Note: the PDK is modified. The flow below ran on ASAP7 with modified .lib files, in which the cells' delays, pin capacitances and power were randomly rescaled. The results are therefore not those of the original ASAP7. The other PDK files (.lef, .gds, wire RC) are unchanged.

### src/rtl/button_pkg.sv
// Shared types and helpers for the multi-channel button conditioner.
// Hold-FSM state encoding and a counter-width helper used by every channel.
package button_pkg;

   typedef enum logic [1:0] {
      ST_IDLE    = 2'd0,
      ST_PRESSED = 2'd1,
      ST_HELD    = 2'd2
   } hold_state_e;

   // Bits needed to hold values 0..value-1, never less than one bit.
   function automatic int unsigned cnt_width(input int unsigned value);
      int unsigned w;
      w = $clog2(value);
      if (w < 1) begin
         w = 1;
      end
      return w;
   endfunction

endpackage

### src/rtl/button_channel.sv
// One button channel: synchroniser, consecutive-sample integrator,
// registered edge pulses and a press/long-press/auto-repeat hold FSM.
module button_channel
   import button_pkg::*;
#(
   parameter int unsigned N           = 20,
   parameter int unsigned SYNC_STAGES = 2,
   parameter int unsigned LONG        = 1000,
   parameter int unsigned REPEAT      = 0
) (
   input  logic clk,
   input  logic sys_rst_n,
   input  logic din_i,
   output logic level_o,
   output logic rise_o,
   output logic fall_o,
   output logic long_o,
   output logic repeat_o
);

   localparam int unsigned CW = cnt_width(N + 1);
   localparam int unsigned HW = cnt_width(LONG + 1);
   localparam int unsigned RW = cnt_width(REPEAT + 1);

   localparam logic [CW-1:0] CNT_LAST  = CW'(N - 1);
   localparam logic [HW-1:0] HOLD_LAST = HW'(LONG - 1);
   localparam logic [RW-1:0] REP_LAST  = RW'((REPEAT > 0) ? (REPEAT - 1) : 0);

   logic [SYNC_STAGES-1:0] sync_q;
   logic                   s;

   logic [CW-1:0] cnt_q, cnt_d;
   logic          level_q, level_d;
   logic          rise_q, rise_d;
   logic          fall_q, fall_d;

   hold_state_e   state_q, state_d;
   logic [HW-1:0] hold_q, hold_d;
   logic [RW-1:0] rep_q, rep_d;
   logic          long_q, long_d;
   logic          rpt_q, rpt_d;

   assign s = sync_q[SYNC_STAGES-1];

   always_ff @(posedge clk or negedge sys_rst_n) begin
      if (!sys_rst_n) begin
         sync_q  <= '0;
         cnt_q   <= '0;
         level_q <= 1'b0;
         rise_q  <= 1'b0;
         fall_q  <= 1'b0;
         state_q <= ST_IDLE;
         hold_q  <= '0;
         rep_q   <= '0;
         long_q  <= 1'b0;
         rpt_q   <= 1'b0;
      end else begin
         sync_q  <= {sync_q[SYNC_STAGES-2:0], din_i};
         cnt_q   <= cnt_d;
         level_q <= level_d;
         rise_q  <= rise_d;
         fall_q  <= fall_d;
         state_q <= state_d;
         hold_q  <= hold_d;
         rep_q   <= rep_d;
         long_q  <= long_d;
         rpt_q   <= rpt_d;
      end
   end

   // Any sample agreeing with the current level restarts the count.
   always_comb begin
      cnt_d   = cnt_q;
      level_d = level_q;
      rise_d  = 1'b0;
      fall_d  = 1'b0;
      if (s == level_q) begin
         cnt_d = '0;
      end else if (cnt_q == CNT_LAST) begin
         cnt_d   = '0;
         level_d = ~level_q;
         rise_d  = ~level_q;
         fall_d  = level_q;
      end else begin
         cnt_d = cnt_q + 1'b1;
      end
   end

   // The hold FSM keys off the same-cycle level toggle so its pulses line up
   // with rise/fall; a release overrides any long/repeat pulse due that cycle.
   always_comb begin
      state_d = state_q;
      hold_d  = hold_q;
      rep_d   = rep_q;
      long_d  = 1'b0;
      rpt_d   = 1'b0;
      case (state_q)
         ST_IDLE: begin
            hold_d = '0;
            rep_d  = '0;
            if (rise_d) begin
               state_d = ST_PRESSED;
            end
         end
         ST_PRESSED: begin
            if (hold_q == HOLD_LAST) begin
               long_d  = 1'b1;
               state_d = ST_HELD;
               rep_d   = '0;
            end else begin
               hold_d = hold_q + 1'b1;
            end
         end
         ST_HELD: begin
            if (REPEAT > 0) begin
               if (rep_q == REP_LAST) begin
                  rpt_d = 1'b1;
                  rep_d = '0;
               end else begin
                  rep_d = rep_q + 1'b1;
               end
            end
         end
         default: begin
            state_d = ST_IDLE;
            hold_d  = '0;
            rep_d   = '0;
         end
      endcase
      if (fall_d) begin
         state_d = ST_IDLE;
         hold_d  = '0;
         rep_d   = '0;
         long_d  = 1'b0;
         rpt_d   = 1'b0;
      end
   end

   assign level_o  = level_q;
   assign rise_o   = rise_q;
   assign fall_o   = fall_q;
   assign long_o   = long_q;
   assign repeat_o = rpt_q;

endmodule

### src/rtl/button_conditioner.sv
// Multi-channel button conditioner: polarity correction ahead of the
// synchronisers, then one independent button_channel per input bit.
module button_conditioner
   import button_pkg::*;
#(
   parameter int unsigned WIDTH       = 4,
   parameter int unsigned N           = 20,
   parameter int unsigned SYNC_STAGES = 2,
   parameter int unsigned LONG        = 1000,
   parameter int unsigned REPEAT      = 0,
   parameter int unsigned ACTIVE_LOW  = 0
) (
   input  logic             clk,
   input  logic             sys_rst_n,
   input  logic [WIDTH-1:0] raw,
   output logic [WIDTH-1:0] level,
   output logic [WIDTH-1:0] rise,
   output logic [WIDTH-1:0] fall,
   output logic [WIDTH-1:0] long_press,
   output logic [WIDTH-1:0] repeat_pulse
);

   logic [WIDTH-1:0] raw_pol;

   always_comb begin
      raw_pol = raw;
      if (ACTIVE_LOW != 0) begin
         raw_pol = ~raw;
      end
   end

   for (genvar g = 0; g < WIDTH; g++) begin : g_ch
      button_channel #(
         .N           (N),
         .SYNC_STAGES (SYNC_STAGES),
         .LONG        (LONG),
         .REPEAT      (REPEAT)
      ) u_ch (
         .clk       (clk),
         .sys_rst_n (sys_rst_n),
         .din_i     (raw_pol[g]),
         .level_o   (level[g]),
         .rise_o    (rise[g]),
         .fall_o    (fall[g]),
         .long_o    (long_press[g]),
         .repeat_o  (repeat_pulse[g])
      );
   end

endmodule
### config.mk
export PLATFORM = asap7
export DESIGN_NAME = button_conditioner
export DESIGN_NICKNAME = d
export VERILOG_FILES = /design/src/rtl/button_pkg.sv /design/src/rtl/button_channel.sv /design/src/rtl/button_conditioner.sv
export SDC_FILE = /design/constraint.sdc
export NUM_CORES = 1
export LEC_CHECK = 0
export ABC_CLOCK_PERIOD_IN_PS = 690
export BUFFER_PORTS_ARGS = -buffer_cell BUFx2_ASAP7_75t_R
export CORE_UTILIZATION = 55
export CORNER = WC
export DETAILED_ROUTE_END_ITERATION = 12
export GPL_ROUTABILITY_DRIVEN = 0
export PLACE_DENSITY = 0.8
export RECOVER_POWER = 50
export SETUP_SLACK_MARGIN = 20.0
export SLEW_MARGIN = 20
export SYNTH_ARGS = -nofsm -noshare
export SYNTH_HDL_FRONTEND = slang
export SYNTH_SLANG_ARGS = --single-unit
export WC_NLDM_LIB_FILES = /design/modified/asap7sc7p5t_AO_RVT_SS_nldm_211120.lib /design/modified/asap7sc7p5t_INVBUF_RVT_SS_nldm_220122.lib /design/modified/asap7sc7p5t_OA_RVT_SS_nldm_211120.lib /design/modified/asap7sc7p5t_SIMPLE_RVT_SS_nldm_211120.lib /design/modified/asap7sc7p5t_SEQ_RVT_SS_nldm_220123.lib
### constraint.sdc
# times in ps, capacitances in fF
create_clock -name clk -period 690 [get_ports clk]
set_clock_uncertainty 15 [all_clocks]
set_input_delay 103.5 -clock clk [delete_from_list [all_inputs] [get_ports clk]]
set_output_delay 103.5 -clock clk [all_outputs]
set_load 2 [all_outputs]
### asap7_excerpts/config.mk
# Excerpt of asap7/config.mk
# The design's config.mk overrides what is set with ?=.
export DONT_USE_CELLS          = *x1p*_ASAP7* *xp*_ASAP7*
export DONT_USE_CELLS          += SDF* ICG*
export IO_PLACER_H             ?= M4
export IO_PLACER_V             ?= M5
export PLACE_DENSITY ?= 0.60
export MIN_ROUTING_LAYER       ?= M2
export MIN_CLK_ROUTING_LAYER   ?= M4
export MAX_ROUTING_LAYER       ?= M7
### asap7_excerpts/tech.lef
# Excerpt of asap7/lef/asap7_tech_1x_201209.lef
LAYER M2
  TYPE ROUTING ;
  DIRECTION HORIZONTAL ;
  WIDTH 0.018 ;
  PITCH 0.045 0.036 ;
END M2
LAYER M3
  TYPE ROUTING ;
  DIRECTION VERTICAL ;
  PITCH 0.036 ;
  WIDTH 0.018 ;
END M3
LAYER M4
  TYPE ROUTING ;
  DIRECTION HORIZONTAL ;
  PITCH 0.048 ;
  WIDTH 0.024 ;
END M4
LAYER M5
  TYPE ROUTING ;
  DIRECTION VERTICAL ;
  PITCH 0.048 ;
  WIDTH 0.024 ;
END M5
LAYER M6
  TYPE ROUTING ;
  DIRECTION HORIZONTAL ;
  PITCH 0.064 ;
  WIDTH 0.032 ;
END M6
LAYER M7
  TYPE ROUTING ;
  DIRECTION VERTICAL ;
  PITCH 0.064 ;
  WIDTH 0.032 ;
  TYPE ROUTING ;
  DIRECTION VERTICAL ;
END M7
# Excerpt of asap7/lef/asap7sc7p5t_28_R_1x_220121a.lef
SITE asap7sc7p5t
  CLASS CORE ;
  SIZE 0.054 BY 0.270 ;
END asap7sc7p5t
### asap7_excerpts/setRC.tcl
# Excerpt of asap7/setRC.tcl
# Resistance in kohm and capacitance in fF, per um of wire. Final timing uses extracted values instead.
set_layer_rc -layer M2 -resistance 4.62311E-02 -capacitance 1.84542E-01
set_layer_rc -layer M3 -resistance 3.63251E-02 -capacitance 1.53955E-01
set_layer_rc -layer M4 -resistance 2.03083E-02 -capacitance 1.89434E-01
set_layer_rc -layer M5 -resistance 1.93005E-02 -capacitance 1.71593E-01
set_layer_rc -layer M6 -resistance 1.18619E-02 -capacitance 1.76146E-01
set_layer_rc -layer M7 -resistance 1.25311E-02 -capacitance 1.47030E-01
set_wire_rc -signal -resistance 3.23151E-02 -capacitance 1.73323E-01
set_wire_rc -clock -resistance 5.13971E-02 -capacitance 1.44549E-01
### asap7_excerpts/modified/cells.lib
/* modified .lib: these are not the original PDK's values */
/* An excerpt, not the whole library; the values are the modified ones that the flow read. It holds,
   for a selection of cell families, the type with the most total area after synthesis of the first
   run. Some cells of the worst setup path after layout of the first run are included. Delay tables
   are given for some arcs of that path, cut to the rows and columns near its slews and loads. Where
   several tables fit an arc's edges, the slowest sets its delay; tables that set no delay on this
   path are left out. The other tables are samples, cut to their first index points. Units and
   nominal conditions, the same in each file, are given once. Everything else is left out. */
/* /design/modified/asap7sc7p5t_AO_RVT_SS_nldm_211120.lib (modified) */
library (asap7sc7p5t_AO_RVT_SS_nldm_211120) {
  delay_model : table_lookup;
  capacitive_load_unit (1,ff);
  leakage_power_unit : "1pW";
  time_unit : "1ps";
  voltage_unit : "1V";
  nom_voltage : 0.63;
  lu_table_template (delay_template_7x7_x1) {
    variable_1 : input_net_transition;
    variable_2 : total_output_net_capacitance;
  }
  cell (AO21x1_ASAP7_75t_R) {
    area : 0.08748;
    leakage_power () {
      value : 2824.16;
    }
    pin (Y) {
      direction : output;
      function : "(A1 * A2) + (B)";
    }
    pin (A1) {
      direction : input;
      capacitance : 0.504216;
    }
    pin (A2) {
      direction : input;
      capacitance : 0.517687;
    }
    pin (B) {
      direction : input;
      capacitance : 0.518558;
    }
  }
  cell (AO221x2_ASAP7_75t_R) {
    area : 0.16038;
    pin (Y) {
      direction : output;
      function : "(A1 * A2) + (B1 * B2) + (C)";
      timing () {
        related_pin : "A2";
        timing_sense : positive_unate;
        timing_type : combinational;
        when : "(A1 * !B1 * !B2 * !C)";
        cell_rise (delay_template_7x7_x1) {
          index_1 ("40, 80, 160");
          index_2 ("1.44, 2.88");
          values ( \
            "61.2075, 68.7471", \
            "72.7955, 80.3797", \
            "91.0806, 98.9074" \
          );
        }
      }
    }
    pin (A1) {
      direction : input;
      capacitance : 0.427758;
    }
    pin (A2) {
      direction : input;
      capacitance : 0.39648;
    }
    pin (B1) {
      direction : input;
      capacitance : 0.473894;
    }
    pin (B2) {
      direction : input;
      capacitance : 0.441576;
    }
    pin (C) {
      direction : input;
      capacitance : 0.438856;
    }
  }
  cell (AOI21x1_ASAP7_75t_R) {
    area : 0.11664;
    pin (Y) {
      direction : output;
      function : "(!A1 * !B) + (!A2 * !B)";
      timing () {
        related_pin : "A2";
        timing_sense : negative_unate;
        timing_type : combinational;
        cell_rise (delay_template_7x7_x1) {
          index_1 ("20, 40, 80");
          index_2 ("2.88, 5.76, 11.52, 23.04");
          values ( \
            "37.2566, 58.0841, 99.6123, 182.696", \
            "42.9992, 63.8362, 105.497, 188.4", \
            "52.9473, 75.5967, 117.199, 199.656" \
          );
        }
      }
    }
    pin (A1) {
      direction : input;
      capacitance : 1.00886;
    }
    pin (A2) {
      direction : input;
      capacitance : 0.867645;
    }
    pin (B) {
      direction : input;
      capacitance : 1.04502;
    }
  }
}
/* /design/modified/asap7sc7p5t_INVBUF_RVT_SS_nldm_220122.lib (modified) */
library (asap7sc7p5t_INVBUF_RVT_SS_nldm_211120) {
  lu_table_template (delay_template_7x7_x1) {
    variable_1 : input_net_transition;
    variable_2 : total_output_net_capacitance;
  }
  power_lut_template (power_template_7x7_x1) {
    variable_1 : input_transition_time;
    variable_2 : total_output_net_capacitance;
  }
  cell (BUFx2_ASAP7_75t_R) {
    area : 0.0729;
    leakage_power () {
      value : 1772.75;
    }
    pin (Y) {
      direction : output;
      function : "A";
      timing () {
        related_pin : "A";
        timing_sense : positive_unate;
        timing_type : combinational;
        cell_rise (delay_template_7x7_x1) {
          index_1 ("5, 10");
          index_2 ("1.44, 2.88");
          values ( \
            "23.1867, 28.2196", \
            "24.989, 30.0443" \
          );
        }
      }
    }
    pin (A) {
      direction : input;
      capacitance : 0.582475;
    }
  }
  cell (INVx1_ASAP7_75t_R) {
    area : 0.04374;
    leakage_power () {
      value : 799.089;
    }
    pin (Y) {
      direction : output;
      function : "!A";
      timing () {
        related_pin : "A";
        timing_sense : negative_unate;
        timing_type : combinational;
        cell_rise (delay_template_7x7_x1) {
          index_1 ("5, 10");
          index_2 ("0.72, 1.44, 2.88");
          values ( \
            "7.35266, 10.8212, 17.6702", \
            "8.66207, 12.1546, 19.0114" \
          );
        }
      }
      internal_power () {
        related_pin : "A";
        rise_power (power_template_7x7_x1) {
          index_1 ("5, 10");
          index_2 ("0.72, 1.44");
          values ( \
            "0.0824554, 0.0837283", \
            "0.0800983, 0.0819127" \
          );
        }
      }
    }
    pin (A) {
      direction : input;
      capacitance : 0.659793;
    }
  }
}
/* /design/modified/asap7sc7p5t_OA_RVT_SS_nldm_211120.lib (modified) */
library (asap7sc7p5t_OA_RVT_SS_nldm_211120) {
  lu_table_template (delay_template_7x7_x1) {
    variable_1 : input_net_transition;
    variable_2 : total_output_net_capacitance;
  }
  cell (OA21x2_ASAP7_75t_R) {
    area : 0.10206;
    leakage_power () {
      value : 2146.28;
    }
    pin (Y) {
      direction : output;
      function : "(A1 * B) + (A2 * B)";
      timing () {
        related_pin : "A1";
        timing_sense : positive_unate;
        timing_type : combinational;
        cell_rise (delay_template_7x7_x1) {
          index_1 ("5, 10, 20");
          index_2 ("1.44, 2.88, 5.76");
          values ( \
            "41.0683, 48.9593, 62.7322", \
            "43.1506, 51.0525, 64.8298", \
            "47.8458, 55.71, 69.4978" \
          );
        }
      }
    }
    pin (A1) {
      direction : input;
      capacitance : 0.554045;
    }
    pin (A2) {
      direction : input;
      capacitance : 0.586358;
    }
    pin (B) {
      direction : input;
      capacitance : 0.574137;
    }
  }
}
/* /design/modified/asap7sc7p5t_SIMPLE_RVT_SS_nldm_211120.lib (modified) */
library (asap7sc7p5t_SIMPLE_RVT_SS_nldm_211120) {
  lu_table_template (delay_template_7x7_x1) {
    variable_1 : input_net_transition;
    variable_2 : total_output_net_capacitance;
  }
  power_lut_template (power_template_7x7_x1) {
    variable_1 : input_transition_time;
    variable_2 : total_output_net_capacitance;
  }
  cell (AND2x2_ASAP7_75t_R) {
    area : 0.08748;
    leakage_power () {
      value : 2439.14;
    }
    pin (Y) {
      direction : output;
      function : "(A * B)";
      timing () {
        related_pin : "A";
        timing_sense : positive_unate;
        timing_type : combinational;
        cell_rise (delay_template_7x7_x1) {
          index_1 ("5, 10, 20");
          index_2 ("1.44, 2.88");
          values ( \
            "35.1312, 42.1754", \
            "36.9015, 43.9423", \
            "40.1538, 47.1726" \
          );
        }
      }
      internal_power () {
        related_pin : "B";
        rise_power (power_template_7x7_x1) {
          index_1 ("5, 10");
          index_2 ("1.44, 2.88, 5.76");
          values ( \
            "0.0874742, 0.0912857, 0.0946707", \
            "0.0864045, 0.0899634, 0.093441" \
          );
        }
      }
    }
    pin (A) {
      direction : input;
      capacitance : 0.492246;
    }
    pin (B) {
      direction : input;
      capacitance : 0.539427;
    }
  }
  cell (NAND2x1_ASAP7_75t_R) {
    area : 0.08748;
    leakage_power () {
      value : 1815.42;
    }
    pin (Y) {
      direction : output;
      function : "(!A) + (!B)";
      timing () {
        related_pin : "A";
        timing_sense : negative_unate;
        timing_type : combinational;
        cell_rise (delay_template_7x7_x1) {
          index_1 ("5, 10, 20");
          index_2 ("0.72, 1.44");
          values ( \
            "15.3981, 20.2807", \
            "17.0895, 22.0139", \
            "20.7286, 25.6232" \
          );
        }
      }
    }
    pin (A) {
      direction : input;
      capacitance : 1.11913;
    }
    pin (B) {
      direction : input;
      capacitance : 1.11858;
    }
  }
  cell (NOR2x1_ASAP7_75t_R) {
    area : 0.08748;
    leakage_power () {
      value : 1920.59;
    }
    pin (Y) {
      direction : output;
      function : "(!A * !B)";
      timing () {
        related_pin : "A";
        timing_sense : negative_unate;
        timing_type : combinational;
        cell_rise (delay_template_7x7_x1) {
          index_1 ("5, 10, 20");
          index_2 ("0.72, 1.44, 2.88");
          values ( \
            "16.8731, 22.4997, 33.6301", \
            "18.8479, 24.5163, 35.6925", \
            "22.2667, 27.9774, 39.2215" \
          );
        }
      }
    }
    pin (A) {
      direction : input;
      capacitance : 0.987215;
    }
    pin (B) {
      direction : input;
      capacitance : 1.00344;
    }
  }
  cell (OR3x1_ASAP7_75t_R) {
    area : 0.08748;
    leakage_power () {
      value : 1153.67;
    }
    pin (Y) {
      direction : output;
      function : "(A) + (B) + (C)";
      timing () {
        related_pin : "C";
        timing_sense : positive_unate;
        timing_type : combinational;
        cell_fall (delay_template_7x7_x1) {
          index_1 ("20, 40, 80");
          index_2 ("0.72, 1.44, 2.88");
          values ( \
            "61.1025, 68.3903, 80.3077", \
            "65.9492, 73.2282, 85.105", \
            "73.7373, 81.301, 93.4668" \
          );
        }
      }
    }
    pin (A) {
      direction : input;
      capacitance : 0.52172;
    }
    pin (B) {
      direction : input;
      capacitance : 0.485358;
    }
    pin (C) {
      direction : input;
      capacitance : 0.485853;
    }
  }
  cell (OR5x1_ASAP7_75t_R) {
    area : 0.11664;
    pin (Y) {
      direction : output;
      function : "(A) + (B) + (C) + (D) + (E)";
      timing () {
        related_pin : "E";
        timing_sense : positive_unate;
        timing_type : combinational;
        cell_fall (delay_template_7x7_x1) {
          index_1 ("40, 80");
          index_2 ("0.72, 1.44, 2.88");
          values ( \
            "101.372, 110.714, 125.506", \
            "108.204, 117.511, 132.242" \
          );
        }
      }
    }
    pin (A) {
      direction : input;
      capacitance : 0.458905;
    }
    pin (B) {
      direction : input;
      capacitance : 0.413002;
    }
    pin (C) {
      direction : input;
      capacitance : 0.411534;
    }
    pin (D) {
      direction : input;
      capacitance : 0.41275;
    }
    pin (E) {
      direction : input;
      capacitance : 0.448086;
    }
  }
  cell (TIEHIx1_ASAP7_75t_R) {
    area : 0.04374;
    leakage_power () {
      value : 1.74921;
    }
    pin (H) {
      direction : output;
      function : "1";
    }
  }
  cell (XOR2x2_ASAP7_75t_R) {
    area : 0.16038;
    leakage_power () {
      value : 3324.45;
    }
    pin (Y) {
      direction : output;
      function : "(A * !B) + (!A * B)";
      timing () {
        related_pin : "A";
        timing_sense : positive_unate;
        timing_type : combinational;
        when : "!B";
        cell_rise (delay_template_7x7_x1) {
          index_1 ("5, 10, 20");
          index_2 ("1.44, 2.88");
          values ( \
            "31.7487, 37.6169", \
            "33.1486, 39.0043", \
            "35.5602, 41.4157" \
          );
        }
      }
    }
    pin (A) {
      direction : input;
      capacitance : 0.821837;
    }
    pin (B) {
      direction : input;
      capacitance : 0.874121;
    }
  }
}
/* /design/modified/asap7sc7p5t_SEQ_RVT_SS_nldm_220123.lib (modified) */
library (asap7sc7p5t_SEQ_RVT_SS_nldm_220123) {
  lu_table_template (delay_template_7x7) {
    variable_1 : input_net_transition;
    variable_2 : total_output_net_capacitance;
  }
  power_lut_template (passive_power_template_7x1) {
    variable_1 : input_transition_time;
  }
  cell (DFFASRHQNx1_ASAP7_75t_R) {
    area : 0.37908;
    leakage_power () {
      value : 6086.67;
    }
    pin (QN) {
      direction : output;
      function : "IQN";
      timing () {
        related_pin : "CLK";
        timing_sense : non_unate;
        timing_type : rising_edge;
        cell_fall (delay_template_7x7) {
          index_1 ("20, 40, 80");
          index_2 ("1.44, 2.88, 5.76");
          values ( \
            "132.369, 152.112, 180.669", \
            "141.966, 161.722, 190.26", \
            "157.329, 177.086, 205.653" \
          );
        }
      }
    }
    pin (CLK) {
      direction : input;
      capacitance : 0.581536;
      internal_power () {
        when : "(!D * !RESETN * !SETN * !QN)";
        rise_power (passive_power_template_7x1) {
          index_1 ("5, 10, 20");
          values ( \
            "0.165569, 0.164343, 0.162401" \
          );
        }
      }
    }
    pin (D) {
      direction : input;
      capacitance : 0.707267;
    }
    pin (RESETN) {
      direction : input;
      capacitance : 0.943394;
    }
    pin (SETN) {
      direction : input;
      capacitance : 1.37539;
    }
    ff (IQN,IQNN) {
      clear : "!SETN";
      clocked_on : "CLK";
      next_state : "!D";
      preset : "!RESETN";
    }
  }
}
Results with the modified .lib:
After elaboration in Yosys (flattened, before gate mapping)
Index checks and enable logic that the tools add are counted.
- register bits: 92
- bits in latches: 0
- memory bits (writable): 0
- memory bits (read-only): 0
- input bits: 6
- output and inout bits: 20
- logic and storage cells: 164
- memories: 0
- $add $sub $neg: 8
- $mul: 0
- divide/modulo/power cells: 0
- $lt $le $gt $ge: 0
- equality and inequality tests: 36
- shift-type cells: 0
- mux-type cells: 64
- bitwise operators: 8
- reductions and logical operators: 16
- operator list (kind ; count):
    $mux 10 ; 8
    $pmux 10 s2 ; 4
    $add 10x1->10 const B ; 4
    $eq 10x10->1 const B ; 4
    $mux 5 ; 8
    $mux 1 ; 28
    $mux 2 ; 12
    $ne 3x1->1 const B ; 8
    $pmux 2 s3 ; 4
    $add 5x1->5 const B ; 4
    $eq 5x5->1 const B ; 4
    $reduce_and 2->1 ; 8
    $ne 3x2->1 const B ; 4
    $reduce_and 3->1 ; 4
    $eq 2x1->1 const B ; 4
    $eq 2x2->1 const B ; 4
    $logic_not 2->1 ; 4
    $ne 2x1->1 const B ; 4
    $not 1->1 ; 8
    $eq 1x1->1 ; 4

Logic depth before layout (Yosys ltp)
Gate-level depths: netlist of the first run.
- depth in word-level cells: 6
- gate-level depth with buffers: 7
- depth with buffers taken out: 5

Modules after synthesis
A second synthesis of the first run with hierarchy kept.
- cell total of the unflattened synthesis: 511
- area total of the unflattened synthesis: 73.177 um^2
- by module, submodules not included (module ; times used ; cells each ; area an instance (um^2) ; sequential area each (um^2)):
    button_channel (g_ch[1].u_ch ...) ; 3 ; 127 ; 18.327 ; 8.719
    button_channel (g_ch[0].u_ch) ; 1 ; 130 ; 18.196 ; 8.719

Worst setup path before layout of the first run
No wires, ideal clock.
- path type: register -> register
- from: reg g_ch[2].u_ch.hold_q[6]
- to: reg g_ch[2].u_ch.hold_q[1]
- arrival: 539.0 ps
- slack: 84.7 ps
- cell stages (with the launch flop): 6
- clock period less this slack: 605.3 ps
- cells stage by stage: DFFASRHQNx1 -> OR3x1 -> OR5x1 -> OR3x1 -> AOI21x1 -> AO221x2
- cells in the longest elaborated chain, start to end: 3
- ends and longest elaborated chain (item ; RTL line ; source):
    start: declaration ; button_channel.sv:38 ; logic [HW-1:0] hold_q, hold_d;
    start signal: assignment ; button_channel.sv:64 ; hold_q <= hold_d;
    $eq 10x10->1 ; button_channel.sv:106 ; if (hold_q == HOLD_LAST) begin
    $ne 3x2->1 (no line) ; - ;
    $reduce_and 2->1 (no line) ; - ;
No other way between the ends.
A chain may end at the register's enable or synchronous reset.

Worst setup path after layout of the first run
- from: reg g_ch[2].u_ch.hold_q[7]
- to: reg g_ch[2].u_ch.hold_q[3]
Same word-level chain as after synthesis.

Use of the excerpt's cells after synthesis of the first run
- cells by type (library cell ; count ; area of all instances (um^2)):
    DFFASRHQNx1 ; 92 ; 34.875
    INVx1 ; 82 ; 3.587
    AND2x2 ; 38 ; 3.324
    NOR2x1 ; 38 ; 3.324
    BUFx2 ; 32 ; 2.333
    OA21x2 ; 22 ; 2.245
    AO21x1 ; 22 ; 1.925
    OR3x1 ; 18 ; 1.575
    NAND2x1 ; 15 ; 1.312
    XOR2x2 ; 8 ; 1.283
    AO221x2 ; 7 ; 1.123
    AOI21x1 ; 6 ; 0.700
    OR5x1 ; 5 ; 0.583
    TIEHIx1 ; 1 ; 0.044
    other types (19) ; 112 ; 12.728
    all cells ; 498 ; 70.961

Worst setup path after layout of the first run, arc by arc
Loads are pin plus wire capacitance. Wire resistance can move a delay away from a plain table lookup.
- path type: register -> register
- launch clock arrival: 94.6 ps
- arcs (library cell ; timing arc ; edge in and out ; wire delay to the input (ps) ; input transition (ps) ; load (fF) ; arc delay (ps) ; arrival at the output (ps)):
    DFFASRHQNx1 ; CLK -> QN ; rise -> fall ; 0.0 ; 43.9 ; 1.94 ; 150.2 ; 244.7
    OR3x1 ; C -> Y ; fall -> fall ; 0.2 ; 70.8 ; 2.48 ; 88.1 ; 333.0
    OR5x1 ; E -> Y ; fall -> fall ; 0.3 ; 50.0 ; 1.95 ; 117.6 ; 450.9
    OR3x1 ; C -> Y ; fall -> fall ; 0.1 ; 54.4 ; 1.06 ; 72.2 ; 523.2
    AOI21x1 ; A2 -> Y ; fall -> rise ; 0.1 ; 32.3 ; 6.46 ; 66.4 ; 589.7
    AO221x2 ; A2 -> Y ; rise -> rise ; 0.5 ; 124.2 ; 0.91 ; 80.0 ; 670.2
- arrival: 670.3 ps
- data required time: 732.0 ps
- slack: 61.7 ps

Results with the modified .lib:
==> flow_metrics.env, run 1 <==
export IMPL_cts_buffers=9
export IMPL_ys_flop_type="DFFASRHQNx1"
export IMPL_drive_above_1_share_pct=24.6
export IMPL_synth_comb_area_leader="simple AND/OR/NAND/NOR gates"
export IMPL_rsz0062_at_grt="false"
export IMPL_min_path_cells=3
export IMPL_criticalPathCategory="reg -> reg"
export IMPL_core_area_um2=125
export IMPL_clock_sinks=92
export IMPL_synth_simple_area_share_pct=22.5
export IMPL_row_count=41
export IMPL_vias=4539
export IMPL_grt_max_degree=71
export IMPL_tightest_slew_ps=261
export IMPL_cts_htree_levels=3
export IMPL_powerDensity_nw_per_um2=1710
export IMPL_die_area_um2=178
export IMPL_io_buffers=21
export IMPL_die_h_um=13.4
export IMPL_antenna_cells=0
export IMPL_reg2reg_depth=5
export IMPL_tns_ps=0
export IMPL_drt_iter0_markers=139
export IMPL_crit_path_cell_trace="OR3x1 -> OR5x1 -> OR3x1 -> AOI21x1 -> AO221x2"
export IMPL_period_share_pct=91.1
export IMPL_insertion_delay_ps=96
export IMPL_ys_async_sr_fraction_pct=100
export IMPL_r2r_start="g_ch[2].u_ch.hold_q[7]$_DFFE_PN0P_"
export IMPL_cts_root_buf="BUFx4"
export IMPL_crit_top_cell="OR3x1"
export IMPL_drc=0
export IMPL_cp_top_family="simple AND/OR/NAND/NOR gates"
export IMPL_arrival_ps=670
export IMPL_final_cell_mix="DFFASRHQNx1 (92), TIEHIx1 (92), INVx1 (82)"
export IMPL_fill_cells=665
export IMPL_cts_tree="built"
export IMPL_r2r_end="g_ch[2].u_ch.hold_q[3]$_DFFE_PN0P_"
export IMPL_slew_violations=0
export IMPL_synth_compound_area_share_pct=17.1
export IMPL_clkTransAtPathRegs_ps=45
export IMPL_p_leak_nw=1010
export IMPL_ant_nets=0
export IMPL_hold_class="in -> reg"
export IMPL_start_util_pct=56.8
export IMPL_finalHoldViolCount=0
export IMPL_cp_required_ps=732
export IMPL_yosysWarnings=1
export IMPL_slowest_stage="DFFASRHQNx1"
export IMPL_syn_area_um2=71.0
export IMPL_ff2ff_setup_slack_ps=62
export IMPL_cp_max_fo=10
export IMPL_die_w_um=13.4
export IMPL_ys_types=33
export IMPL_syn2layout_area_growth_pct=12.7
export IMPL_cap_violations=0
export IMPL_dr_pass1_iters=4
export IMPL_synth_xor_area_share_pct=2.71
export IMPL_min_period_ps=628
export IMPL_boundaryPins=26
export IMPL_cts_resized_gates=0
export IMPL_wl_mm=1.06
export IMPL_grt_pass1_vias=4337
export IMPL_total_power_mw=0.137
export IMPL_min_from="raw[3]"
export IMPL_cp_end_kind="flip-flop"
export IMPL_slew_limit_headroom_pct=18.4
export IMPL_overflow=0
export IMPL_synthAdderAreaFrac_pct=0
export IMPL_grt_usage_pct=7.69
export IMPL_irDropWorstVdd_mv=1.21
export IMPL_avgSynthCellArea_um2=0.142
export IMPL_cpPeakStageDelay_ps=150
export IMPL_viasPerCell=6.46
export IMPL_synthCells=498
export IMPL_fin_nets=623
export IMPL_fmax_ghz=1.59
export IMPL_setup_viol=0
export IMPL_critPathBufInv=0
export IMPL_ys_seq_area_share_pct=49.1
export IMPL_status="finished clean"
export IMPL_wire_per_inst_um=1.50
export IMPL_worstHoldEndpoint="g_ch[3].u_ch.sync_q[0]$_DFF_PN0_"
export IMPL_grt_pass1_wl_mm=1.85
export IMPL_cts_path_max_buffers=2
export IMPL_ys_ff_latch=92
export IMPL_cp_start_kind="flip-flop"
export IMPL_place_hpwl_um=770
## synthesized netlist by cell type, types with 3 or more instances
cell type | n | area share [%]
AND2x2 | 38 | 4.7
AND3x1 | 28 | 3.5
AND4x1 | 13 | 1.9
AND5x1 | 4 | 0.66
AO21x1 | 22 | 2.7
AO221x1 | 13 | 2.7
AO221x2 | 7 | 1.6
AOI21x1 | 6 | 0.99
BUFx2 | 32 | 3.3
DFFASRHQNx1 | 92 | 49
INVx1 | 82 | 5.1
NAND2x1 | 15 | 1.8
NOR2x1 | 38 | 4.7
OA211x2 | 3 | 0.49
OA21x2 | 22 | 3.2
OAI21x1 | 16 | 2.6
OAI22x1 | 5 | 1.0
OR2x2 | 6 | 0.74
OR3x1 | 18 | 2.2
OR4x1 | 9 | 1.3
OR5x1 | 5 | 0.82
XNOR2x2 | 4 | 0.90
XOR2x2 | 8 | 1.8
## registers in the layout, indices dropped and copies added (netlist names)
signal / count
g_ch.u_ch.level_o: 4
g_ch.u_ch.long_o: 4
g_ch.u_ch.rise_o: 4
g_ch.u_ch.cnt_q: 20
g_ch.u_ch.sync_q: 8
g_ch.u_ch.hold_q: 40
g_ch.u_ch.state_q: 8
g_ch.u_ch.fall_o: 4
## power breakdown
group / internal (mW) / switching (mW) / total [mW]
clock: 0.0141 / 0.0496 / 0.0636
sequential: 0.0569 / 0.00258 / 0.0598
combinational: 0.00307 / 0.00947 / 0.0133
total: 0.0741 / 0.0616 / 0.137
## stage by stage
stage | util [%] | cell area [um^2] | cells | hold WS, ps | worst slack [ps]
6_report | 64.0 | 79.9 | 703 | 24.5 | 61.7
5_1_grt | 64.0 | 79.9 | 703 | 17.2 | 46.0
4_1_cts | 63.8 | 79.7 | 699 | 2.11 | 66.5
3_5_place_dp | 62.2 | 77.7 | 676 | 75.6 | 72.1
3_3_place_gp | 62.2 | 77.7 | 676 | 73.9 | 81.1
2_1_floorplan | - | 75.1 | 592 | 49.2 | 84.7
## cell families (layout without fill, tap and decap cells)
logic type / Yosys count / in the layout
AOI/OAI and AO/OA: 102 / 102
xor gates and xnor gates: 12 / 12
buffers and inverters: 115 / 144
DFF: 92 / 92
other: 2 / 96
and+or+nand+nor: 175 / 175
## per-layer routing
metal / GRT usage [%] / vias to the layer above / wire length [um]
M5: 2.67 / 0 / 26
M7: 0 / - / 0
M3: 16.6 / 210 / 567
M4: 1.75 / 26 / 77
M2: 16.6 / 2503 / 386
M6: 0 / 0 / 0
M1: - / 1800 / -
## cell type report
class / instances / area [um^2] / area share [%]
flip-flops and latches: 92 / 34.9 / 43.6
clock buffers: 10 / 1.04 / 1.29
well taps: 82 / 2.39 / 2.99
repair buffers: 47 / 3.46 / 4.32
clock inverters: 5 / 0.408 / 0.511
inverters: 82 / 3.59 / 4.49
tie cells: 96 / 4.20 / 5.25
multi-input cells: 289 / 30.0 / 37.5
## worst max-delay path by stage
stage / start / to / slack, ps / depth (start not counted)
6_report: g_ch[2].u_ch.hold_q[7]$_DFFE_PN0P_ / g_ch[2].u_ch.hold_q[3]$_DFFE_PN0P_ / 62 / 5
5_1_grt: g_ch[2].u_ch.hold_q[7]$_DFFE_PN0P_ / g_ch[2].u_ch.hold_q[3]$_DFFE_PN0P_ / 46 / 5
4_1_cts: g_ch[2].u_ch.hold_q[7]$_DFFE_PN0P_ / g_ch[2].u_ch.hold_q[3]$_DFFE_PN0P_ / 66 / 5
3_5_place_dp: g_ch[2].u_ch.hold_q[7]$_DFFE_PN0P_ / g_ch[2].u_ch.hold_q[8]$_DFFE_PN0P_ / 72 / 5
3_3_place_gp: g_ch[1].u_ch.hold_q[0]$_DFFE_PN0P_ / g_ch[1].u_ch.hold_q[9]$_DFFE_PN0P_ / 81 / 5
2_1_floorplan: g_ch[2].u_ch.hold_q[6]$_DFFE_PN0P_ / g_ch[2].u_ch.hold_q[1]$_DFFE_PN0P_ / 85 / 5
## tightest hold or removal path, stage by stage
cell and delay, ps:
BUFx2 22, BUFx2 26, BUFx2 26
## timing repair
item                                   4_1_cts  5_1_grt
hold buffers                                 8        2
endpoints found under the hold margin        4       12
setup buffers                                0        0
Note: power is estimated with default switching activity, not from simulation.
==> inputs of run 2 (changes only) <==
--- a/config.mk
+++ b/config.mk
@@ -7,11 +7,11 @@
 export LEC_CHECK = 0
 export ABC_CLOCK_PERIOD_IN_PS = 690
 export BUFFER_PORTS_ARGS = -buffer_cell BUFx2_ASAP7_75t_R
-export CORE_UTILIZATION = 55
+export CORE_UTILIZATION = 45
 export CORNER = WC
 export DETAILED_ROUTE_END_ITERATION = 12
 export GPL_ROUTABILITY_DRIVEN = 0
-export PLACE_DENSITY = 0.8
+export PLACE_DENSITY = 0.69
 export RECOVER_POWER = 50
 export SETUP_SLACK_MARGIN = 20.0
 export SLEW_MARGIN = 20
Results with the modified .lib:
==> run 2 against run 1 <==
The flow now finishes with violations (slew limit). Hold slack worse by 5.9 ps. Sequential power hardly changed. Design area is 1.0% higher. Non-clock buffer count is 2 higher. Die area is 19% higher. Maximum frequency is 0.53% lower. Critical endpoint is now g_ch[2].u_ch.hold_q[6]$_DFFE_PN0P_. Largest power group unchanged.
==> flow_metrics.env, run 2 (synthesis gave the netlist of run 1 again) <==
export IMPL_finalHoldViolCount=0
export IMPL_cp_max_fo=10
export IMPL_crit_path_cell_trace="OR3x1 -> OR5x1 -> OR3x1 -> AOI21x1 -> AO221x2"
export IMPL_hold_class="in -> reg"
export IMPL_min_period_ps=632
export IMPL_die_area_um2=212
export IMPL_slew_violations=56
export IMPL_cts_hold_buffers_added=9
export IMPL_cts_resized_gates=0
export IMPL_syn2layout_area_growth_pct=13.8
export IMPL_rsz0062_at_grt="false"
export IMPL_regMostFlops="g_ch.u_ch.hold_q"
export IMPL_fin_nets=625
export IMPL_cts_path_max_buffers=2
export IMPL_reg2reg_depth=5
export IMPL_clock_sinks=92
export IMPL_r2r_start="g_ch[2].u_ch.hold_q[7]$_DFFE_PN0P_"
export IMPL_violations="slew limit"
export IMPL_cap_violations=0
export IMPL_wire_per_inst_um=1.51
export IMPL_viasPerCell=6.46
export IMPL_grt_max_degree=56
export IMPL_start_util_pct=45.6
export IMPL_cp_end_kind="flip-flop"
export IMPL_irDropWorstVdd_mv=0.749
export IMPL_slowest_stage="DFFASRHQNx1"
export IMPL_cts_buffers=9
export IMPL_arrival_ps=676
export IMPL_r2r_end="g_ch[2].u_ch.hold_q[6]$_DFFE_PN0P_"
export IMPL_grt_usage_pct=6.43
export IMPL_wl_mm=1.08
export IMPL_insertion_delay_ps=98
export IMPL_reg_top3="g_ch.u_ch.hold_q: 40 flops, g_ch.u_ch.cnt_q: 20 flops"
export IMPL_period_share_pct=91.5
export IMPL_fmax_ghz=1.58
export IMPL_core_area_um2=156
export IMPL_cp_start_kind="flip-flop"
export IMPL_cts_htree_levels=3
export IMPL_min_from="raw[0]"
export IMPL_p_leak_nw=1020
export IMPL_cp_top_family="simple AND/OR/NAND/NOR gates"
export IMPL_fin_util_pct=51.9
export IMPL_die_w_um=14.6
export IMPL_grt_pass1_vias=4283
export IMPL_tightest_slew_ps=446
export IMPL_criticalPathCategory="reg -> reg"
export IMPL_cp_depth=5
export IMPL_setup_viol=0
export IMPL_holdWs_ps=18.6
export IMPL_status="finished, violations left"
export IMPL_cpPeakStageDelay_ps=156
export IMPL_final_cell_mix="DFFASRHQNx1 (92), TIEHIx1 (92), INVx1 (82)"
export IMPL_powerDensity_nw_per_um2=1780
export IMPL_row_count=46
export IMPL_critPathBufInv=0
export IMPL_final_cells=716
export IMPL_largest_reg_flops=40
export IMPL_grt_pass1_wl_mm=1.82
export IMPL_cts_tree="built"
export IMPL_ff2ff_setup_slack_ps=58
export IMPL_cts_root_buf="BUFx4"
export IMPL_clkTransAtPathRegs_ps=51
export IMPL_min_path_cells=3
export IMPL_crit_top_cell="OR3x1"
export IMPL_place_hpwl_um=779
export IMPL_boundaryPins=26
export IMPL_vias=4622
export IMPL_drc=0
export IMPL_die_h_um=14.6
export IMPL_slew_limit_headroom_pct=-39.4
export IMPL_postCtsSetupBuffers=0
export IMPL_cp_required_ps=734
export IMPL_antenna_cells=0
export IMPL_io_buffers=21
export IMPL_dr_pass1_iters=5
export IMPL_overflow=0
export IMPL_worstHoldEndpoint="g_ch[0].u_ch.sync_q[0]$_DFF_PN0_"
export IMPL_total_power_mw=0.144
export IMPL_tns_ps=0
export IMPL_dpl_cell_count=691
export IMPL_ant_nets=0
export IMPL_drt_iter0_markers=86
export IMPL_drive_above_1_share_pct=25.0
run 2: where the power goes:
part / switching [mW] / leakage, nW / total (mW) / internal [mW]
sequential: 0.00236 / 264 / 0.0596 / 0.0569
clock: 0.0557 / 27.7 / 0.0709 / 0.0152
combinational: 0.00958 / 727 / 0.0133 / 0.00302
total: 0.0677 / 1020 / 0.144 / 0.0751
run 2: how the worst max path moves through the flow:
stage | from | end | slack (ps)
floorplan | g_ch[2].u_ch.hold_q[6]$_DFFE_PN0P_ | g_ch[2].u_ch.hold_q[1]$_DFFE_PN0P_ | 85
global placement | g_ch[2].u_ch.hold_q[7]$_DFFE_PN0P_ | g_ch[2].u_ch.hold_q[3]$_DFFE_PN0P_ | 81
detailed placement | g_ch[2].u_ch.hold_q[7]$_DFFE_PN0P_ | g_ch[2].u_ch.hold_q[8]$_DFFE_PN0P_ | 69
CTS | g_ch[2].u_ch.hold_q[7]$_DFFE_PN0P_ | g_ch[2].u_ch.hold_q[6]$_DFFE_PN0P_ | 63
global route | g_ch[2].u_ch.hold_q[7]$_DFFE_PN0P_ | g_ch[2].u_ch.hold_q[6]$_DFFE_PN0P_ | 43
finish | g_ch[2].u_ch.hold_q[7]$_DFFE_PN0P_ | g_ch[2].u_ch.hold_q[6]$_DFFE_PN0P_ | 58
run 2: worst min-delay path, stage by stage:
cell and delay, ps:
BUFx2 22, BUFx2 25, BUFx2 25
run 2: routing by layer:
metal  wire length (um)  GRT usage, %  vias up
M1                    -             -     1805
M2                  422          14.1     2598
M3                  560          13.4      186
M4                   65          1.46       33
M5                   29          2.43        0
M6                    0             0        0
M7                    0             0        -
run 2: stage by stage:
| step | cell area [um^2] | setup WS, ps |
|---|---|---|
| floorplan | 75.1 | 84.7 |
| global placement | 78.3 | 80.9 |
| detailed placement | 78.3 | 69.1 |
| CTS | 80.8 | 62.5 |
| global route | 80.7 | 42.9 |
| finish | 80.7 | 58.4 |
run 2: cell type report:
cell class                 count  area, um^2
multi-input combinational    289        30.0
timing repair buffer          49        3.57
sequential                    92        34.9
tie                           96        4.20
inverter                      82        3.59
fill                         801        74.9
clock inverter                 7       0.919
tap                           92        2.68
clock buffer                   9       0.919
